## config.mk

```make
export PLATFORM = ihp-sg13g2
export DESIGN_NAME = fifo_uart_tx_ctrl
export DESIGN_NICKNAME = d
export VERILOG_FILES = /design/src/rtl/uart_pkg.sv /design/src/rtl/uart_baud_cnt.sv /design/src/rtl/fifo_uart_tx_ctrl.sv
export SDC_FILE = /design/constraint.sdc
export NUM_CORES = 1
export LEC_CHECK = 0
export BUFFER_PORTS_ARGS = -buffer_cell sg13g2_buf_2
export CELL_PAD_IN_SITES_DETAIL_PLACEMENT = 1
export CELL_PAD_IN_SITES_GLOBAL_PLACEMENT = 2
export CORE_MARGIN = 25
export CORE_UTILIZATION = 39
export CTS_CLUSTER_SIZE = 7
export DETAILED_ROUTE_END_ITERATION = 7
export GPL_TIMING_DRIVEN = 0
export HOLD_SLACK_MARGIN = 0.1
export PLACE_DENSITY_LB_ADDON = 0.3
export SYNTH_ARGS = -nofsm -noshare
export SYNTH_HDL_FRONTEND = slang
export SYNTH_SLANG_ARGS = --single-unit
```

## constraint.sdc

```tcl
create_clock -name clk -period 2.45 [get_ports clk]
set_input_delay 0.49 -clock clk [delete_from_list [all_inputs] [get_ports clk]]
set_output_delay 0.49 -clock clk [all_outputs]
set_load 0.02 [all_outputs]
```

## src/rtl/uart_pkg.sv

```systemverilog
// Shared types and constants for the FIFO-fed UART transmitter.
package uart_pkg;

  localparam int unsigned UART_DATA_W = 8;

  typedef enum logic [2:0] {
    IDLE,
    RD_REQ,
    RD_WAIT,
    START,
    DATA,
    STOP
  } tx_state_e;

  function automatic int unsigned baud_div(input int unsigned clk_freq, input int unsigned baud);
    return clk_freq / baud;
  endfunction

endpackage

```

## src/rtl/uart_baud_cnt.sv

```systemverilog
// Per-bit clock counter: runs 0..BAUD_DIV-1 and flags the last and next-to-last count.
module uart_baud_cnt #(
  parameter int unsigned BAUD_DIV = 434
) (
  input  logic clk,
  input  logic rst,
  input  logic clear,
  output logic bit_end,
  output logic bit_pre_end
);

  localparam int unsigned CW = (BAUD_DIV > 1) ? $clog2(BAUD_DIV) : 1;
  localparam logic [CW-1:0] LAST = CW'(BAUD_DIV - 1);
  localparam logic [CW-1:0] PRE  = CW'(BAUD_DIV - 2);

  logic [CW-1:0] cnt_q, cnt_d;

  always_comb begin
    cnt_d = cnt_q + CW'(1);
    if (clear || (cnt_q == LAST)) begin
      cnt_d = '0;
    end
  end

  always_ff @(posedge clk or posedge rst) begin
    if (rst) begin
      cnt_q <= '0;
    end else begin
      cnt_q <= cnt_d;
    end
  end

  assign bit_end     = (cnt_q == LAST);
  // Lets the parent register tx_done so it lands on the final STOP cycle.
  assign bit_pre_end = (cnt_q == PRE);

endmodule

```

## src/rtl/fifo_uart_tx_ctrl.sv

```systemverilog
// Pops bytes from a standard-mode FIFO and serialises each as a UART 8N1 frame.
module fifo_uart_tx_ctrl
  import uart_pkg::*;
#(
  parameter int unsigned CLK_FREQ  = 50_000_000,
  parameter int unsigned BAUD_RATE = 115200,
  parameter int unsigned BAUD_DIV  = baud_div(CLK_FREQ, BAUD_RATE)
) (
  input  logic                   clk,
  input  logic                   rst,
  input  logic                   tx_en,
  input  logic                   fifo_empty,
  input  logic                   fifo_rd_rst_busy,
  input  logic [UART_DATA_W-1:0] fifo_dout,
  output logic                   fifo_rd_en,
  output logic                   uart_tx,
  output logic                   tx_done,
  output logic                   busy
);

  tx_state_e              state_q, state_d;
  logic [UART_DATA_W-1:0] shift_q, shift_d;
  logic [2:0]             idx_q, idx_d;
  logic                   uart_tx_q, uart_tx_d;
  logic                   rd_en_q, rd_en_d;
  logic                   done_q, done_d;
  logic                   busy_q, busy_d;
  logic                   cnt_clear, bit_end, bit_pre_end;

  assign cnt_clear = (state_q == IDLE) || (state_q == RD_REQ) || (state_q == RD_WAIT);

  uart_baud_cnt #(
    .BAUD_DIV(BAUD_DIV)
  ) u_baud_cnt (
    .clk        (clk),
    .rst        (rst),
    .clear      (cnt_clear),
    .bit_end    (bit_end),
    .bit_pre_end(bit_pre_end)
  );

  always_ff @(posedge clk or posedge rst) begin
    if (rst) begin
      state_q   <= IDLE;
      shift_q   <= '0;
      idx_q     <= '0;
      uart_tx_q <= 1'b1;
      rd_en_q   <= 1'b0;
      done_q    <= 1'b0;
      busy_q    <= 1'b0;
    end else begin
      state_q   <= state_d;
      shift_q   <= shift_d;
      idx_q     <= idx_d;
      uart_tx_q <= uart_tx_d;
      rd_en_q   <= rd_en_d;
      done_q    <= done_d;
      busy_q    <= busy_d;
    end
  end

  always_comb begin
    state_d = state_q;
    case (state_q)
      IDLE:    if (tx_en && !fifo_empty && !fifo_rd_rst_busy) state_d = RD_REQ;
      RD_REQ:  state_d = RD_WAIT;
      RD_WAIT: state_d = START;
      START:   if (bit_end) state_d = DATA;
      DATA:    if (bit_end && (idx_q == 3'd7)) state_d = STOP;
      STOP:    if (bit_end) state_d = IDLE;
      default: state_d = IDLE;
    endcase
  end

  always_comb begin
    shift_d = shift_q;
    idx_d   = idx_q;
    case (state_q)
      RD_WAIT: shift_d = fifo_dout;
      START:   idx_d = '0;
      DATA: begin
        if (bit_end) begin
          shift_d = shift_q >> 1;
          idx_d   = idx_q + 3'd1;
        end
      end
      default: ;
    endcase
  end

  // Outputs are decoded from the next state so the registered pins change on state entry.
  always_comb begin
    uart_tx_d = 1'b1;
    rd_en_d   = 1'b0;
    busy_d    = (state_d != IDLE);
    done_d    = (state_q == STOP) && bit_pre_end;
    case (state_d)
      RD_REQ:  rd_en_d   = 1'b1;
      START:   uart_tx_d = 1'b0;
      DATA:    uart_tx_d = shift_d[0];
      default: ;
    endcase
  end

  assign uart_tx    = uart_tx_q;
  assign fifo_rd_en = rd_en_q;
  assign tx_done    = done_q;
  assign busy       = busy_q;

endmodule

```

==> flow_summary.toml, run 1 <==
[global_routing]
use_metal2_pct = 11.24
use_metal4_pct = 0
antenna_found_initial = 0
grt_pass1_vias = 1205
use_metal3_pct = 6.323
grt_remaining_overflow = 0
busiest_layer = "Metal2"
grt_max_degree = 9
track_usage_pct = 4.245
grt_pass1_wl_um = 7682

[cts]
cts_tree = "built"
postCtsHoldBufs = 0
path_clk_slew_ps = 50
cts.path.max_buffers = 2
numCtsBuffers = 5
clock-sinks = 27
postCtsSetupRepairBufs = 0
cts_resized = 0
htreeDepth = 2
root_buffer = "buf_4"
clk-insertion-delay-late_ps = 200

[finish]
fillCellCount = 415
diodes = 0
finish.utilization_pct = 45.77
syn_to_final_growth_pct = 11.93
drive_gt1_share_pct = 17.92
fin_nets = 187
design_area_um2 = 2707

[synth]
synth_fp_nets = 155
synth_comb_area_leader = "simple AND/OR/NAND/NOR gates"
ys.flop_type = "dfrbpq_1"
synthMuxAreaShare_pct = 0
yosys.area_share.simple_pct = 21.91
syn_area_um2 = 2419
synth_cell_types = 26
synth_compound_area_share_pct = 12.67
ys_warn_count = 1
avgSynthCellArea_um2 = 17.03
synth-seq-cells = 27
ys_seq_area_share_pct = 54.70
synth_xor_area_share_pct = 4.802
netlist_instances = 142

[die]
start_util_pct = 40.89
taps = 0
die_w_um = 128.8
die_h_um = 128.8
die_area_um2 = 16580
core_um2 = 5915
ioPinCount = 17
rows = 20

[min_path]
hold_path_class = "reg2reg"
whs_path_depth = 2

[timing]
clock_skew_ps = 1.798
worst_pin_slew_ps = 253.7
fin_crit_ps = 1533
rsz0062_at_grt = "false"
slew_headroom_pct = 89.88
fin_crit_sh_pct = 62.57
setup_ws_ps = 917.0
holdWs_ps = 310.8
drv_fanout = 0
finalHoldViolations = 0
slew_viol_final = 0
tns_ps = 0
fmax_mhz = 652.3
final-setup-viol-count = 0

[placed_design]
numPortBuffers = 16
place_area_um2 = 2629
gp_congestion = 0.4804
post-dp-hpwl_um = 3554
pre_cts_ws_ps = 942.1

[drt]
num_vias = 1088
drt_iter0_drc = 50
ant_nets = 0
drc = 0
drt_first_pass_iters = 4
wirelength_um = 4677
vias_per_cell = 6.289
post_drt_wl_per_cell_um = 27.03

[critical_path]
r2r_cells = 10
cp_slowest_cell = "dfrbpq_1"
crit_family = "buffers and inverters"
crit_arrival_ps = 1610
worst_setup_path_start_kind = "register"
critPathCaptureType = "register"
critPathRequiredTime_ps = 2530
crit_top_cell = "buf_1"
path_buf_inv = 6
cp_max_fo = 8
crit_chain = "buf_4 > buf_1 > inv_1 > nor3_2 > and2_1 > buf_8 > buf_1 > or2_1 > buf_2 > o21ai_1"
slowest_delay_ps = 180
crit_cells = 10
worstSetupPathType = "reg2reg"

[power]
leakagePower_nw = 198.2
power_density_nw_per_um2 = 284.0
ir_drop_uv = 1448

[run]
maxCapViolCount = 0

[run_status]
status = "finished, final reports clean"
worst reg2reg max path, stage delays in order, from the launching register on:
cell      delay [ps]
dfrbpq_1         180
buf_4             90
buf_1            160
inv_1            150
nor3_2           150
and2_1           140
buf_8             80
buf_1            170
or2_1            110
buf_2            110
o21ai_1           70
metal layers:
layer | wire length [um] | part of all wire [%]
Metal2 | 2657 | 57
Metal3 | 1986 | 42
Metal5 | 0 | 0
Metal4 | 34 | 0.73
worst paths after layout:
path                                     startpoint                   to  slack, ps
worst max-delay path            u_baud_cnt.cnt_q[0]           shift_q[2]        920
worst max register to register  u_baud_cnt.cnt_q[0]           shift_q[2]        920
min in group asynchronous                       rst           state_q[2]        700
max in group asynchronous                       rst  u_baud_cnt.cnt_q[1]       1440
worst min register to register           shift_q[5]           shift_q[5]        310
worst min-delay path                     shift_q[5]           shift_q[5]        310
state kept, by name (all words and copies together), names as in the netlist:
register / flops
idx_q: 3
fifo_rd_en: 1
shift_q: 8
u_baud_cnt.cnt_q: 9
busy: 1
state_q: 3
tx_done: 1
uart_tx: 1
metrics by stage:
step | instances | power (W)
finish | 173 | 0.0007688
global placement | 158 | 0.0006025
global route | 173 | 0.0007911
CTS | 173 | 0.0007744
floorplan | 142 | 0.0005936
detailed placement | 167 | 0.0006054
cell usage in the layout, fill, tap and decap left out, types with 3 or more instances in the layout:
| master | n |
|---|---|
| buf_4 | 6 |
| nor2_1 | 16 |
| dfrbpq_1 | 27 |
| a21oi_1 | 6 |
| xnor2_1 | 3 |
| or2_1 | 3 |
| nand3_1 | 5 |
| nand2_1 | 9 |
| xor2_1 | 5 |
| a221oi_1 | 3 |
| buf_1 | 9 |
| nor4_1 | 4 |
| inv_1 | 12 |
| buf_2 | 21 |
| nand2b_1 | 4 |
| a22oi_1 | 8 |
| and2_1 | 6 |
| o21ai_1 | 12 |
kinds of logic after synthesis:
logic type      after synthesis
simple gates                 59
compound gates               30
flops                        27
buf+inv                      18
xor+xnor                      8
area by class of cell:
cell class | count | area (um2) | share of cell area (%)
Sequential cell | 27 | 1323 | 48.86
Timing Repair Buffer | 25 | 210.5 | 7.775
Multi-Input combinational cell | 97 | 952.6 | 35.19
Clock buffer | 5 | 72.58 | 2.681
Inverter | 11 | 59.88 | 2.212
Clock inverter | 1 | 5.443 | 0.2011
Buffer | 7 | 83.46 | 3.083
Yosys cell counts, types with 4 or more instances:
cell type   n  share of area (%)
a21oi_1     6                2.3
a22oi_1     8                3.6
and2_1      6                2.3
buf_2       5                1.9
dfrbpq_1   27                 55
inv_1      11                2.5
nand2_1     9                2.7
nand2b_1    4                1.5
nand3_1     5                1.9
nor2_1     16                4.8
nor4_1      4                1.8
o21ai_1    12                4.5
xor2_1      5                3.0
power breakdown:
group          switching (W)  internal [W]
sequential        0.00000199      0.000577
clock              0.0000937     0.0000768
combinational      0.0000107    0.00000835
total               0.000106      0.000662
Power figures use the tool's default switching activity.
==> inputs of run 2 (changes only) <==
Settings changed: CORE_UTILIZATION 39 to 38.
Clock period 2.45 ns to 1.46 ns, I/O delays scaled along.
==> flow_summary.toml, run 2 (synthesis gave the netlist of run 1 again) <==
[min_path]
hold_path_class = "in2reg"

[power]
ir_drop_uv = 3180
power_density_nw_per_um2 = 475.9
leakagePower_nw = 200.2

[die]
taps = 0
rows = 20
die_w_um = 129.8
core_um2 = 5988
start_util_pct = 40.39
die_area_um2 = 16840
ioPinCount = 17
die_h_um = 129.8

[global_routing]
grt_max_degree = 9
grt_pass1_wl_um = 7452
grt_remaining_overflow = 0
antenna_found_initial = 0
grt_pass1_vias = 1177
track_usage_pct = 3.872

[critical_path]
worst_setup_path_start_kind = "register"
crit_chain = "buf_4 > buf_2 > inv_2 > nor3_2 > and2_1 > buf_8 > buf_2 > or2_1 > buf_2 > o21ai_1"
cp_max_fo = 8
crit_arrival_ps = 1410
crit_top_cell = "buf_2"
slowest_delay_ps = 180
crit_family = "buffers and inverters"
critPathRequiredTime_ps = 1550
cp_slowest_cell = "dfrbpq_1"
worstSetupPathType = "reg2reg"
critPathCaptureType = "register"
path_buf_inv = 6

[placed_design]
pre_cts_ws_ps = -39.84
gp_congestion = 0.4717
numPortBuffers = 16
post-dp-hpwl_um = 3452

[finish]
diodes = 0
final_cell_mix = "dfrbpq_1 (27), buf_2 (24), nor2_1 (16)"
largest_register = "u_baud_cnt.cnt_q"
final_common_cell = "dfrbpq_1"
top_regs = "u_baud_cnt.cnt_q x9, shift_q x8"
seqCellArea_um2 = 1323
fin_nets = 187
largest_reg_flops = 9
fillCellCount = 424
drive_gt1_share_pct = 20.81
multi_input_area_um2 = 958.0
syn_to_final_growth_pct = 12.45

[timing]
fin_crit_sh_pct = 90.45
holdWs_ps = 233.7
clock_skew_ps = 3.234
setup_ws_ps = 139.4
slew_viol_final = 0
fin_crit_ps = 1321
rsz0062_at_grt = "false"
fmax_mhz = 757.2
finalHoldViolations = 0
worst_pin_slew_ps = 277.3
final-setup-viol-count = 0
drv_fanout = 0
tns_ps = 0
slew_headroom_pct = 88.94

[drt]
drt_first_pass_iters = 4
drt_iter0_drc = 37
post_drt_wl_per_cell_um = 26.11
num_vias = 1093
vias_per_cell = 6.318
ant_nets = 0
drc = 0
wirelength_um = 4517

[cts]
clk-insertion-delay-late_ps = 200
cts_tree = "built"
root_buffer = "buf_4"
numCtsBuffers = 5
htreeDepth = 2
cts.path.max_buffers = 2
postCtsSetupRepairBufs = 0
path_clk_slew_ps = 50
clock-sinks = 27

[run]
maxCapViolCount = 0

[run_status]
status = "finished, final reports clean"
-- run 2: changes by cell type in the layout (fill, tap and decap cells not counted) --
cell	delta
buf_2	+3
inv_2	+1
inv_1	-1
nand2b_2	+1
buf_1	-3
nand2b_1	-1
-- run 2: report_power, final --
part | switching (W) | total [W] | internal, W
clock network | 0.000163 | 0.000292 | 0.000129
registers | 0.00000317 | 0.000971 | 0.000968
logic | 0.0000172 | 0.0000312 | 0.0000140
-- run 2: layout make-up --
class | count | share of cell area (%)
Buffer | 7 | 3.069
Timing Repair Buffer | 25 | 7.939
Multi-Input combinational cell | 97 | 35.22
Clock inverter | 1 | 0.2001
Sequential cell | 27 | 48.63
Clock buffer | 5 | 2.668
Inverter | 11 | 2.268
-- run 2: per-layer routing --
metal,wire [um],GRT usage [%]
Metal4,112,0
Metal2,2320,9.656
Metal3,2083,6.205
Metal5,0,0
-- run 2: final timing paths --
path	startpoint	endpoint	slack, ps	depth (start not counted)
worst max-delay path	u_baud_cnt.cnt_q[0]	shift_q[5]	140	10
worst max register to register	u_baud_cnt.cnt_q[0]	shift_q[5]	140	10
worst min register to register	shift_q[4]	shift_q[4]	310	2
worst min-delay path	fifo_empty	fifo_rd_en	230	2
max in group asynchronous	rst	shift_q[2]	580	4
min in group asynchronous	rst	state_q[1]	510	3
-- run 2: through the flow --
step                      total power (W)  cells  utilization [%]  instance area, um2
after floorplan                 0.0009961    142                -                2419
after global placement           0.001011    158            42.82                2564
after detailed placement         0.001015    167            43.91                2629
after CTS                        0.001301    173            45.27                2711
after global routing             0.001334    173            45.42                2720
final                            0.001294    173            45.42                2720
-- run 2: repair_timing --
action	4_1_cts	5_1_grt
resized for setup	2	3
setup endpoints to repair	6	6
cloned	0	0
pin swaps	0	0
hold buffers	0	0
==> inputs of run 3 (changes only) <==
--- a/config.mk
+++ b/config.mk
@@ -10,5 +10,6 @@
 export CELL_PAD_IN_SITES_GLOBAL_PLACEMENT = 2
 export CORE_MARGIN = 25
-export CORE_UTILIZATION = 38
+export CORE_UTILIZATION = 39
+export CTS_BUF_LIST = sg13g2_buf_4 sg13g2_buf_8
 export CTS_CLUSTER_SIZE = 7
 export DETAILED_ROUTE_END_ITERATION = 7
==> constraint.sdc (replaced) <==
create_clock -name clk -period 1.46 [get_ports clk]
set_input_delay 0.365 -clock clk [delete_from_list [all_inputs] [get_ports clk]]
set_output_delay 0.365 -clock clk [all_outputs]
set_load 0.02 [all_outputs]
==> flow_summary.toml, run 3 (synthesis gave the netlist of run 1 again) <==
[placed_design]
post-dp-hpwl_um = 3554
numPortBuffers = 16
gp_congestion = 0.4804

[global_routing]
track_usage_pct = 4.245
grt_max_degree = 9
grt_pass1_wl_um = 7675
antenna_found_initial = 0
grt_remaining_overflow = 0
grt_pass1_vias = 1206

[cts]
numCtsBuffers = 5
clk-insertion-delay-late_ps = 200
cts.path.max_buffers = 2
htreeDepth = 2
root_buffer = "buf_4"
path_clk_slew_ps = 50
postCtsHoldBufs = 0
cts_tree = "built"
clock-sinks = 27

[finish]
diodes = 0
syn_to_final_growth_pct = 12.45
largest_register = "u_baud_cnt.cnt_q"
top_regs = "u_baud_cnt.cnt_q x9, shift_q x8"
drive_gt1_share_pct = 20.81
final_common_cell = "dfrbpq_1"
fin_nets = 187
finish.utilization_pct = 45.98
final_cell_mix = "dfrbpq_1 (26), buf_2 (23), nor2_1 (16)"
largest_reg_flops = 9

[die]
rows = 20
ioPinCount = 17
die_area_um2 = 16580
die_w_um = 128.8
start_util_pct = 40.89
taps = 0
die_h_um = 128.8
core_um2 = 5915

[timing]
fin_crit_sh_pct = 90.89
fmax_mhz = 753.6
drv_fanout = 0
rsz0062_at_grt = "false"
clock_skew_ps = 1.780
slew_headroom_pct = 89.75
finalHoldViolations = 0
final-setup-viol-count = 0
worst_pin_slew_ps = 257.0
slew_viol_final = 0
fin_crit_ps = 1327

[run_status]
status = "finished, final reports clean"

[critical_path]
critPathCaptureType = "register"
crit_arrival_ps = 1400
startpoint = "u_baud_cnt.cnt_q[0]"
critPathRequiredTime_ps = 1540
cp_max_fo = 8
worst_setup_path_start_kind = "register"
worstSetupPathType = "reg2reg"
r2r_start = "u_baud_cnt.cnt_q[0]"

[drt]
ant_nets = 0
post_drt_wl_per_cell_um = 26.99
drt_first_pass_iters = 4
wl_metal4_um = 34
metal2_length_um = 2640
routed.top_layer = "Metal4"
wirelength_um = 4670
vias_per_cell = 6.324
num_vias = 1094
drt_iter0_drc = 47
wl_metal3_um = 1996
drc = 0

[run]
maxCapViolCount = 0

[power]
power.total_w = 0.001290
leakagePower_nw = 198.2
ir_drop_uv = 2430
power_density_nw_per_um2 = 474.1

[min_path]
hold_path_class = "reg2reg"
min_from = "shift_q[5]"
run 3: cell count changes in the layout (fill, tap and decap cells not counted):
cell,change
buf_2,-1
dfrbpq_2,+1
buf_1,+1
dfrbpq_1,-1
run 3: area by class of cell:
cell class                      count  area [um2]
Inverter                           11       61.69
Sequential cell                    27        1325
Fill cell                         410        3195
Clock inverter                      1       5.443
Clock buffer                        5       72.58
Timing Repair Buffer               25       214.1
Buffer                              7       83.46
Multi-Input combinational cell     97       958.0
run 3: what timing repair did:
item,4_1_cts,5_1_grt
gates resized for setup,2,3
setup endpoints to repair,6,6
setup buffers,0,0
run 3: per-layer routing:
metal	vias to the layer above	global-route usage [%]
Metal1	576	-
Metal4	0	0
Metal2	510	11.24
Metal3	8	6.323
Metal5	-	0
run 3: final timing paths:
path | endpoint | slack [ps] | cells after the start
worst max-delay path | shift_q[2] | 130 | 10
worst min-delay path | shift_q[5] | 310 | 2
worst max register to register | shift_q[2] | 130 | 10
worst min register to register | shift_q[5] | 310 | 2
max in group asynchronous | fifo_rd_en | 580 | 4
min in group asynchronous | state_q[2] | 570 | 3
run 3: stage by stage:
stage / std cells / setup TNS, ps / setup WS [ps] / cell area [um2] / hold WS, ps
after floorplan: 142 / 0 / 422.2 / 2419 / 274.6
after global placement: 158 / 0 / 167.2 / 2564 / 287.7
after detailed placement: 167 / -171.6 / -47.86 / 2629 / 298.2
after CTS: 173 / 0 / 39.08 / 2711 / 313.2
after global routing: 173 / 0 / 22.83 / 2720 / 312.3
final: 173 / 0 / 133.0 / 2720 / 310.8
run 3: critical path: stages (launching register included):
cell and delay (ps):
dfrbpq_1 180, buf_4 90, buf_2 120, inv_2 80, nor3_2 130, and2_1 140, buf_8 80, buf_2 120
or2_1 90, buf_2 110, o21ai_1 70
run 3: where the power goes:
group          internal [W]  switching, W  total [W]
combinational     0.0000140     0.0000179  0.0000319
sequential         0.000968    0.00000334   0.000972
clock              0.000129      0.000157   0.000286
total               0.00111      0.000178    0.00129
